File: config.mk
export PLATFORM = asap7
export DESIGN_NAME = bus_arbiter
export DESIGN_NICKNAME = d
export VERILOG_FILES = /design/src/rtl/nibbler_bus_pkg.sv /design/src/rtl/bus_arbiter_rr_pick.sv /design/src/rtl/bus_arbiter.sv
export SDC_FILE = /design/constraint.sdc
export NUM_CORES = 1
export LEC_CHECK = 0
export BUFFER_PORTS_ARGS = -buffer_cell BUFx2_ASAP7_75t_R
export CORE_MARGIN = 0.5
export CORE_UTILIZATION = 49
export CORNER = TC
export DETAILED_ROUTE_END_ITERATION = 12
export PLACE_DENSITY = 0.78
export REMOVE_ABC_BUFFERS = 1
export SYNTH_ARGS = -nofsm -noshare
export SYNTH_HDL_FRONTEND = slang
export SYNTH_HIERARCHICAL = 1
export SYNTH_MINIMUM_KEEP_SIZE = 0
export SYNTH_SLANG_ARGS = --single-unit
File: constraint.sdc
# times in ps, capacitances in fF
create_clock -name clock -period 261 [get_ports clock]
set_clock_uncertainty 15 [all_clocks]
set_input_delay 26.1 -clock clock [delete_from_list [all_inputs] [get_ports clock]]
set_output_delay 26.1 -clock clock [all_outputs]
set_load 2 [all_outputs]
File: src/rtl/nibbler_bus_pkg.sv
// -----------------------------------------------------------------------------
// nibbler_bus_pkg
// Shared definitions for the nibble-bus arbiter slice.
//   state_e           : arbiter FSM state encoding (IDLE, DRIVE, TURN)
//   BUS_WIDTH_DEFAULT : default width of the shared bus in bits
// -----------------------------------------------------------------------------
package nibbler_bus_pkg;

  localparam int BUS_WIDTH_DEFAULT = 4;

  typedef enum logic [1:0] {
    IDLE  = 2'd0,
    DRIVE = 2'd1,
    TURN  = 2'd2
  } state_e;

endpackage

File: src/rtl/bus_arbiter_rr_pick.sv
// -----------------------------------------------------------------------------
// rr_pick
// Combinational round-robin picker. Searches req starting one past the last
// owner and wrapping modulo N. The last owner itself is the final candidate,
// so a lone requester is always re-granted.
// Ports:
//   req    in  N   request vector
//   last   in  IW  index of the most recent owner
//   winner out IW  index of the selected requester (0 when none found)
//   found  out 1   at least one request bit was set
// -----------------------------------------------------------------------------
module rr_pick #(
  parameter int N  = 4,
  parameter int IW = 2
) (
  input  logic [N-1:0]  req,
  input  logic [IW-1:0] last,
  output logic [IW-1:0] winner,
  output logic          found
);

  // One extra bit holds last+k before the modulo fold.
  logic [IW:0]   cand;
  logic [IW-1:0] idx;

  always_comb begin
    winner = '0;
    found  = 1'b0;
    cand   = '0;
    idx    = '0;
    for (int k = 1; k <= N; k++) begin
      cand = {1'b0, last} + (IW+1)'(k);
      if (cand >= (IW+1)'(N)) begin
        cand = cand - (IW+1)'(N);
      end
      idx = cand[IW-1:0];
      if (!found && req[idx]) begin
        found  = 1'b1;
        winner = idx;
      end
    end
  end

endmodule

File: src/rtl/bus_arbiter.sv
// -----------------------------------------------------------------------------
// bus_arbiter
// Round-robin owner selection for the shared nibble bus. Drives a one-hot
// driver enable, inserts a dead turnaround cycle after every transfer so two
// drivers never overlap, and registers the resolved bus value.
//
// Optional build macro: BUS_LOCK_EN
//   When defined, adds the `lock` input. An owner holding lock stays in DRIVE
//   for up to MAX_LOCK consecutive capture cycles before turning the bus round.
//
// Ports:
//   clock     in   1          rising-edge clock
//   reset     in   1          synchronous, active-high reset
//   lock      in   1          hold the bus (BUS_LOCK_EN builds only)
//   req       in   N          per-source request, sampled in IDLE/TURN only
//   bus_in    in   WIDTH      resolved shared bus value
//   enable    out  N          one-hot (or zero) bus-driver enable
//   ack       out  N          one-hot capture strobe for the current owner
//   owner     out  clog2(N)   current or most recent owner
//   bus_q     out  WIDTH      last captured bus value
//   bus_valid out  1          pulse the cycle after each capture
//   busy      out  1          high while in DRIVE or TURN
//
// state | meaning
// ------+-----------------------------------------------------------------
// IDLE  | bus released, no driver enabled, arbitrating every cycle
// DRIVE | enable[owner] high, bus_in captured at the end of the cycle
// TURN  | dead cycle with all drivers off, arbitrating for the next owner
// -----------------------------------------------------------------------------
import nibbler_bus_pkg::*;

module bus_arbiter #(
  parameter int N        = 4,
  parameter int WIDTH    = BUS_WIDTH_DEFAULT,
  parameter int MAX_LOCK = 4
) (
  input  logic                 clock,
  input  logic                 reset,
`ifdef BUS_LOCK_EN
  input  logic                 lock,
`endif
  input  logic [N-1:0]         req,
  input  logic [WIDTH-1:0]     bus_in,
  output logic [N-1:0]         enable,
  output logic [N-1:0]         ack,
  output logic [$clog2(N)-1:0] owner,
  output logic [WIDTH-1:0]     bus_q,
  output logic                 bus_valid,
  output logic                 busy
);

  localparam int IW = $clog2(N);

  localparam logic [1:0] ST_IDLE  = 2'(IDLE);
  localparam logic [1:0] ST_DRIVE = 2'(DRIVE);
  localparam logic [1:0] ST_TURN  = 2'(TURN);

  if (N < 2 || N > 8 || MAX_LOCK < 1 || MAX_LOCK > 8) begin : g_param_check
    $error("bus_arbiter: N must be 2..8 and MAX_LOCK 1..8");
  end

  logic [1:0]    state;
  logic [1:0]    state_nxt;
  logic [IW-1:0] last;
  logic [IW-1:0] winner;
  logic          found;
  logic [N-1:0]  grant_oh;
  logic          hold;
  logic          entering_drive;

  rr_pick #(
    .N  (N),
    .IW (IW)
  ) u_pick (
    .req    (req),
    .last   (last),
    .winner (winner),
    .found  (found)
  );

  always_comb begin
    grant_oh         = '0;
    grant_oh[winner] = 1'b1;
  end

`ifdef BUS_LOCK_EN
  // Down-counter loaded on entry to DRIVE; zero marks the final allowed cycle.
  localparam logic [2:0] LOCK_LOAD = 3'(MAX_LOCK - 1);

  logic [2:0] lock_cnt;

  assign hold = lock && (lock_cnt != 3'd0);

  always_ff @(posedge clock) begin
    if (reset) begin
      lock_cnt <= 3'd0;
    end else if (entering_drive) begin
      lock_cnt <= LOCK_LOAD;
    end else if (state == ST_DRIVE && lock_cnt != 3'd0) begin
      lock_cnt <= lock_cnt - 3'd1;
    end
  end
`else
  assign hold = 1'b0;
`endif

  always_comb begin
    state_nxt = state;
    case (state)
      ST_IDLE:  state_nxt = found ? ST_DRIVE : ST_IDLE;
      ST_DRIVE: state_nxt = hold  ? ST_DRIVE : ST_TURN;
      ST_TURN:  state_nxt = found ? ST_DRIVE : ST_IDLE;
      default:  state_nxt = ST_IDLE;
    endcase
  end

  assign entering_drive = (state_nxt == ST_DRIVE) && (state != ST_DRIVE);

  always_ff @(posedge clock) begin
    if (reset) begin
      state     <= ST_IDLE;
      enable    <= '0;
      owner     <= IW'(N - 1);
      last      <= IW'(N - 1);
      bus_q     <= '0;
      bus_valid <= 1'b0;
      busy      <= 1'b0;
    end else begin
      state     <= state_nxt;
      busy      <= (state_nxt != ST_IDLE);
      bus_valid <= (state == ST_DRIVE);

      if (state == ST_DRIVE) begin
        bus_q <= bus_in;
        last  <= owner;
      end

      // Enable is held through a locked DRIVE and cleared in every other
      // transition out of DRIVE, which guarantees the dead TURN cycle.
      if (entering_drive) begin
        owner  <= winner;
        enable <= grant_oh;
      end else if (state_nxt != ST_DRIVE) begin
        enable <= '0;
      end
    end
  end

  always_comb begin
    ack = '0;
    if (state == ST_DRIVE) begin
      ack[owner] = 1'b1;
    end
  end

endmodule

==> results of run 1 <==
flip-flops by register name, summed over array words and instances (netlist names):
register,count
bus_valid,1
owner,2
state,1
bus_q,4
enable,4
busy,1
last,2
metal layers:
layer / wire (um) / up-vias / share of wire, %
M6: 0 / 0 / 0
M2: 69 / 450 / 39
M5: 6 / 0 / 3.4
M4: 12 / 15 / 6.9
M1: - / 351 / -
M3: 86 / 48 / 49
M7: 0 / - / 0
synth_stat cells (2+ instances only):
| cell type | count |
|---|---|
| OR3x1 | 7 |
| INVx1 | 20 |
| OA211x2 | 5 |
| OR2x2 | 2 |
| NOR2x1 | 3 |
| AND2x2 | 2 |
| AND3x1 | 6 |
| NAND2x1 | 3 |
| AND5x1 | 2 |
| AO21x1 | 9 |
| OR4x1 | 2 |
| DFFHQNx1 | 15 |
| OA21x2 | 2 |
| INVx2 | 3 |
worst max-delay path, cell delays in order (launching register included):
cell	delay, ps
DFFHQNx1	68
INVx1	26
AND2x2	31
AND3x1	26
BUFx2	22
repair_timing:
item / CTS / global route
resized for setup: 1 / 1
endpoints found under the hold margin: 5 / 0
cloned: 0 / 0
setup endpoints to repair: 3 / 2
hold buffers: 2 / 0
setup buffers: 2 / 0
power by group through the flow:
stage / Combinational, uW / Sequential, uW / Clock [uW]
finish: 38.1 / 77.5 / 73.7
global route: 39.7 / 77.7 / 75.7
global placement: 35.6 / 80.4 / 0
detailed placement: 35.8 / 80.4 / 0
CTS: 38.0 / 77.5 / 73.3
floorplan: 23.6 / 80.7 / 0
through the flow:
step                std cells  cell area (sq um)
finish                    153               13.9
global route              153               13.9
CTS                       153               13.9
detailed placement        145               12.9
global placement          145               12.9
floorplan                  85               9.89
cell families after synthesis:
group	share of synthesized area, %
flip-flops	43.6
AO/OA/AOI/OAI	19.0
AND/OR/NAND/NOR	24.4
buffers and inverters	12.9
layout make-up:
type	count	share of cell area, %
clock buffer	4	4.72
inverter	24	8.28
timing repair buffer	32	17.4
sequential	15	31.6
multi-input combinational	46	31.3
tap	32	6.71
path summary, 6_finish.rpt:
path / startpoint / cells past startpoint / slack (ps) / end
setup / recovery: state[0] / 4 / 0.9 / ack[2]
hold / removal: reset / 3 / 9 / owner[0]
setup reg to reg: last[1] / 7 / 11 / enable[2]
hold reg to reg: bus_q[2] / 2 / 61 / bus_q[2]
==> flow_summary.yaml, run 1 <==
worst_setup_path:
  critPathKind: "reg2out"
  arrival_ps: 219
  critPathLaunchType: "flip-flop"
  cp.required_ps: 220
  crit_path_end_kind: "output pin"
  crit_fanout: 5
sta:
  rsz0062_at_grt: "true"
  finalHoldViolCount: 0
  fin_setup_tns_ps: 0
  slew_viol_final: 0
  finalCritPeriodShare_pct: 99.6
  slew_headroom_pct: 81.7
  finalCriticalPeriod_ps: 260
  fmax_ghz: 3.85
  setup_viol: 0
  layout_setup_ws_ps: 0.935
  tightest_slew_ps: 58.5
  fin_hold_ws_ps: 9.02
routing:
  wire_per_inst_um: 1.14
  drc_errors: 0
  wirelength_um: 175
  first_pass_iters: 1
  num_vias: 864
  postRouteAntennaNets: 0
  drt_iter0_drc: 0
  vias_per_cell: 5.65
logic_synthesis:
  synth_seq_area_share_pct: 43.6
  syn_avg_cell_area_sq_um: 0.117
  synthCells: 86
  post_synth_num_cell_types: 19
  synth_seq_cells: 15
  synth_area_leader_cell: "DFFHQNx1"
  netlist_area_sq_um: 10.0
  yosys_warnings: 33
  yosys.area.top_type_share_pct: 43.6
  synth_area_leaders: "DFFHQNx1, INVx1, AO21x1, OR3x1, OA211x2"
  synthArstFlopShare_pct: 0
  synth_flop_cell: "DFFHQNx1"
floorplan:
  dieArea_sq_um: 30.5
  initial_utilization_pct: 51.8
  ios: 26
  die_h_um: 5.52
  die-width_um: 5.52
  core_sq_um: 19.4
  num_rows: 16
clock_tree:
  cts_tree: "built"
  clock_latency_ps: 44
  cts_root_buf: "BUFx2"
  cts_num_sinks: 15
  clockBufferDepth: 2
  htreeDepth: 1
  numCtsBuffers: 3
  path_clk_slew_ps: 31
final_layout:
  fin_util_pct: 71.8
  final_cell_mix: "BUFx2, INVx1, DFFHQNx1"
  final_common_cell: "BUFx2"
  seqCellArea_sq_um: 4.39
  antenna_cells: 0
  nets: 132
  multi_input_area_sq_um: 4.36
  fillers: 92
  syn_to_final_growth_pct: 38.7
  layout-drive-gt1-share_pct: 43.8
power:
  comb_power_share_pct: 20.1
  seqPwrFrac_pct: 40.9
  switching_share_pct: 24.3
  ir_drop_mv: 6.67
  cellLeakagePower_uw: 0.0122
  p_sw_uw: 46.1
  p_int_uw: 143
  power.density_nw_per_um2: 13600
  power_uw: 189
  clkPwrFrac_pct: 38.9
place:
  dpl.hpwl_um: 128
  io_buffers: 25
  gp_congestion: 0.514
  pre_cts_slack_ps: 11.2
global_routing:
  grt.total_usage_pct: 7.53
  grt_max_degree: 11
  grt_pass1_wl_um: 288
  overflow: 0
  globalRoutem4Util_pct: 2.36
  use_m3_pct: 15.4
  busiest_layer: "M2"
  grt_pass1_vias: 783
  m2_usage_pct: 16.2
status:
  outcome: "finished, final reports clean"
flow_run:
  drv_cap: 0
hold_path:
  hp-class: "in2reg"
No activity file was read; power rests on OpenSTA's default activity.
==> run 2, diff against run 1 <==
RECOVER_POWER = 100   (was not set)
==> flow_summary.yaml, run 2 (synthesis results as in run 1) <==
final_layout:
  reg.largest.list: "bus_q: 4 flops, enable: 4 flops"
  fillers: 93
  final_common_cell: "BUFx2"
  layout-drive-gt1-share_pct: 43.0
  syn_to_final_growth_pct: 38.5
  fin_cells: 153
  final_cell_mix: "BUFx2, INVx1, DFFHQNx1"
  nets: 132
  antenna_cells: 0
clock_tree:
  numCtsBuffers: 3
  cts_root_buf: "BUFx2"
  clockBufferDepth: 2
  cts_num_sinks: 15
  path_clk_slew_ps: 31
  cts_tree: "built"
  clock_latency_ps: 44
  htreeDepth: 1
routing:
  first_pass_iters: 1
  num_vias: 864
  vias_per_cell: 5.65
  drc_errors: 0
  drt_iter0_drc: 0
  wirelength_um: 175
  postRouteAntennaNets: 0
  wire_per_inst_um: 1.14
sta:
  slew_headroom_pct: 81.7
  tightest_slew_ps: 58.5
  finalCritPeriodShare_pct: 99.6
  fmax_ghz: 3.85
  slew_viol_final: 0
  finalHoldViolCount: 0
  setup_viol: 0
  rsz0062_at_grt: "true"
  finalCriticalPeriod_ps: 260
  fin_setup_tns_ps: 0
  layout_setup_ws_ps: 0.935
worst_setup_path:
  critPathSlowestCell: "DFFHQNx1"
  critPathTopFamily: "flip-flops"
  cp.required_ps: 220
  cp.buffers_inverters: 2
  slowest_delay_ps: 68
  critPathKind: "reg2out"
  crit_fanout: 5
  crit_path_end_kind: "output pin"
  critPathLaunchType: "flip-flop"
  worstPathCellList: "INVx1 -> AND2x2 -> AND3x1 -> BUFx2"
  arrival_ps: 219
floorplan:
  dieArea_sq_um: 30.5
  core_sq_um: 19.4
  die-width_um: 5.52
  initial_utilization_pct: 51.8
  die_h_um: 5.52
  ios: 26
  num_rows: 16
place:
  dp.cells: 145
  io_buffers: 25
  gp_congestion: 0.514
  dpl.hpwl_um: 128
  pre_cts_slack_ps: 11.2
global_routing:
  grt.total_usage_pct: 7.53
  grt_pass1_vias: 783
  grt_max_degree: 11
  grt_pass1_wl_um: 288
  overflow: 0
status:
  outcome: "finished, final reports clean"
power:
  power.density_nw_per_um2: 13600
  ir_drop_mv: 6.67
  cellLeakagePower_uw: 0.0122
hold_path:
  hp-class: "in2reg"
flow_run:
  drv_cap: 0
## run 2: cell count changes in the layout (fill, tap and decap cells not counted)
cell	before	now
INVx1	20	21
INVx2	3	2
## run 2: worst paths after layout
path / start / end / slack (ps) / depth (start not counted)
setup / recovery: state[0] / ack[2] / 0.9 / 4
hold / removal: reset / owner[0] / 9 / 3
setup reg to reg: last[1] / enable[2] / 11 / 7
hold reg to reg: owner[1] / owner[1] / 59 / 2
## run 2: what timing repair did
action                                  in CTS  in global routing
resized for setup                            1                  1
setup buffers                                2                  0
endpoints found under the setup margin       3                  2
hold buffers                                 2                  0
hold endpoints to repair                     5                  0
## run 2: routing by layer
| metal | wire length, um | global-route usage [%] |
|---|---|---|
| M7 | 0 | 0 |
| M6 | 0 | 0 |
| M5 | 6 | 2.74 |
| M4 | 12 | 2.36 |
| M3 | 86 | 15.4 |
| M2 | 69 | 16.2 |
## run 2: worst register-to-register path: cells and delay by family, from the launching register on
family / cells / stage delay, ps
simple gates: 2 / 60
flops: 1 / 54
compound gates: 3 / 80
buf+inv: 2 / 31
## run 2: per-stage QoR
| stage | power, uW | hold slack, ps | util (%) | area (sq um) |
|---|---|---|---|---|
| 6_report | 189 | 9.02 | 71.8 | 13.9 |
| 3_5_place_dp | 116 | 37.0 | 66.6 | 12.9 |
| 2_1_floorplan | 104 | 8.28 | - | 9.89 |
| 4_1_cts | 189 | 8.72 | 71.8 | 13.9 |
| 3_3_place_gp | 116 | 37.3 | 66.6 | 12.9 |
| 5_1_grt | 193 | 7.80 | 71.8 | 13.9 |
## run 2: layout make-up
type	instances	area [sq um]	area share [%]
clock buffer	4	0.656	4.72
timing repair buffer	32	2.42	17.4
tap	32	0.933	6.72
multi-input combinational	46	4.36	31.4
sequential	15	4.39	31.6
inverter	24	1.14	8.18
## run 2: where the power goes
group / switching (uW) / internal [uW]
sequential: 3.35 / 74.1
combinational: 18.8 / 19.3
clock: 23.9 / 49.8
total: 46.0 / 143
==> run 3, diff against run 2 <==
CORE_MARGIN = 1   (was 0.5)
CORE_UTILIZATION = 37   (was 49)
PLACE_DENSITY = not set   (was 0.78)
==> flow_summary.yaml, run 3 (synthesis results as in run 1) <==
sta:
  finalHoldViolCount: 0
  slew_viol_final: 0
  setup_viol: 0
  rsz0062_at_grt: "true"
  tightest_slew_ps: 56.6
  slew_headroom_pct: 82.3
  finalCritPeriodShare_pct: 98.6
  fmax_ghz: 3.89
  fin_hold_ws_ps: 1.99
  layout_setup_ws_ps: 3.76
  finalCriticalPeriod_ps: 257
clock_tree:
  cts_root_buf: "BUFx2"
  clock_latency_ps: 43
  numCtsBuffers: 3
  clockBufferDepth: 2
  cts_tree: "built"
  path_clk_slew_ps: 28
  cts_num_sinks: 15
  htreeDepth: 1
power:
  power.density_nw_per_um2: 12000
  ir_drop_mv: 4.00
  power_uw: 166
  cellLeakagePower_uw: 0.0119
routing:
  drc_errors: 0
  num_vias: 825
  wirelength_um: 185
  drt_iter0_drc: 40
  first_pass_iters: 2
  wire_per_inst_um: 1.19
  postRouteAntennaNets: 0
  vias_per_cell: 5.29
floorplan:
  die_h_um: 7.21
  ios: 26
  die-width_um: 7.21
  dieArea_sq_um: 51.9
  num_rows: 18
  core_sq_um: 24.9
  initial_utilization_pct: 40.2
worst_setup_path:
  crit_path_end_kind: "output pin"
  ff2ff_setup_slack_ps: 6
  critPathKind: "reg2out"
  cp.required_ps: 220
  crit_fanout: 6
  timing.rr.start: "last[1]"
  startpoint: "state[0]"
  worst_r2r_endpoint: "enable[2]"
  crit_end: "ack[3]"
  arrival_ps: 216
  ff2ff_path_depth: 7
  critPathLaunchType: "flip-flop"
final_layout:
  fin_cells: 156
  nets: 131
  fillers: 150
  final_cell_mix: "BUFx2, INVx1, DFFHQNx1"
  layout-drive-gt1-share_pct: 45.0
  antenna_cells: 0
  reg.largest.list: "bus_q: 4 flops, enable: 4 flops"
  final_common_cell: "BUFx2"
  syn_to_final_growth_pct: 37.5
global_routing:
  grt.total_usage_pct: 4.77
  grt_pass1_wl_um: 318
  grt_pass1_vias: 855
  grt_max_degree: 10
  overflow: 0
place:
  pre_cts_slack_ps: 6.33
  dpl.hpwl_um: 147
  gp_congestion: 0.481
  io_buffers: 25
  dp.cells: 149
flow_run:
  drv_cap: 0
status:
  outcome: "finished, final reports clean"
hold_path:
  hp-class: "in2reg"
-- run 3: cell count changes in the layout (fill, tap and decap cells not counted), sizes merged --
| cell | previous run | this run |
|---|---|---|
| BUF | 36 | 35 |
-- run 3: repair_timing --
action,CTS,global route
resized for setup,2,5
hold endpoints to repair,5,0
setup buffers,0,2
setup endpoints to repair,1,5
gates cloned,0,0
hold buffers,1,0
pin swaps,0,0
-- run 3: area by class of cell --
cell class | instances | area [sq um] | share of cell area [%]
Sequential cell | 15 | 4.40 | 31.9
Multi-Input combinational cell | 46 | 4.36 | 31.6
Timing Repair Buffer | 31 | 2.39 | 17.3
Inverter | 24 | 1.17 | 8.46
Tap cell | 36 | 1.05 | 7.61
Clock buffer | 4 | 0.423 | 3.07
-- run 3: power by group --
part / total, uW / switching (uW) / internal, uW
combinational: 37.9 / 18.4 / 19.5
sequential: 77.9 / 3.67 / 74.2
clock: 50.0 / 22.2 / 27.8
-- run 3: how the worst min path moves through the flow --
stage	start	end	slack (ps)	depth (start not counted)
2_1_floorplan	reset	busy	8	1
6_report	reset	busy	2	3
5_1_grt	reset	busy	1	3
3_5_place_dp	reset	busy	39	2
3_3_place_gp	reset	busy	38	2
4_1_cts	reset	busy	2	3
-- run 3: layer usage --
metal	track usage, %	wire, um	vias up	part of all wire [%]
M6	0	0	0	0
M5	2.76	12	0	6.5
M2	9.04	68	414	37
M4	3.03	19	18	10
M7	0	0	-	0
M3	8.87	84	44	45
M1	-	-	349	-
-- run 3: metrics by stage --
stage / area, sq um / setup TNS [ps] / utilization (%)
3_5_place_dp: 13.0 / 0 / 52.2
2_1_floorplan: 9.89 / 0 / -
4_1_cts: 13.5 / -1.03 / 54.3
5_1_grt: 13.8 / -4.34 / 55.3
6_report: 13.8 / 0 / 55.3
3_3_place_gp: 13.0 / 0 / 52.2
-- run 3: worst max-delay path: stages, from the launching register on --
cell and delay [ps]:
DFFHQNx2 79, BUFx6f 28, OR4x1 36, INVx1 10, BUFx3 19
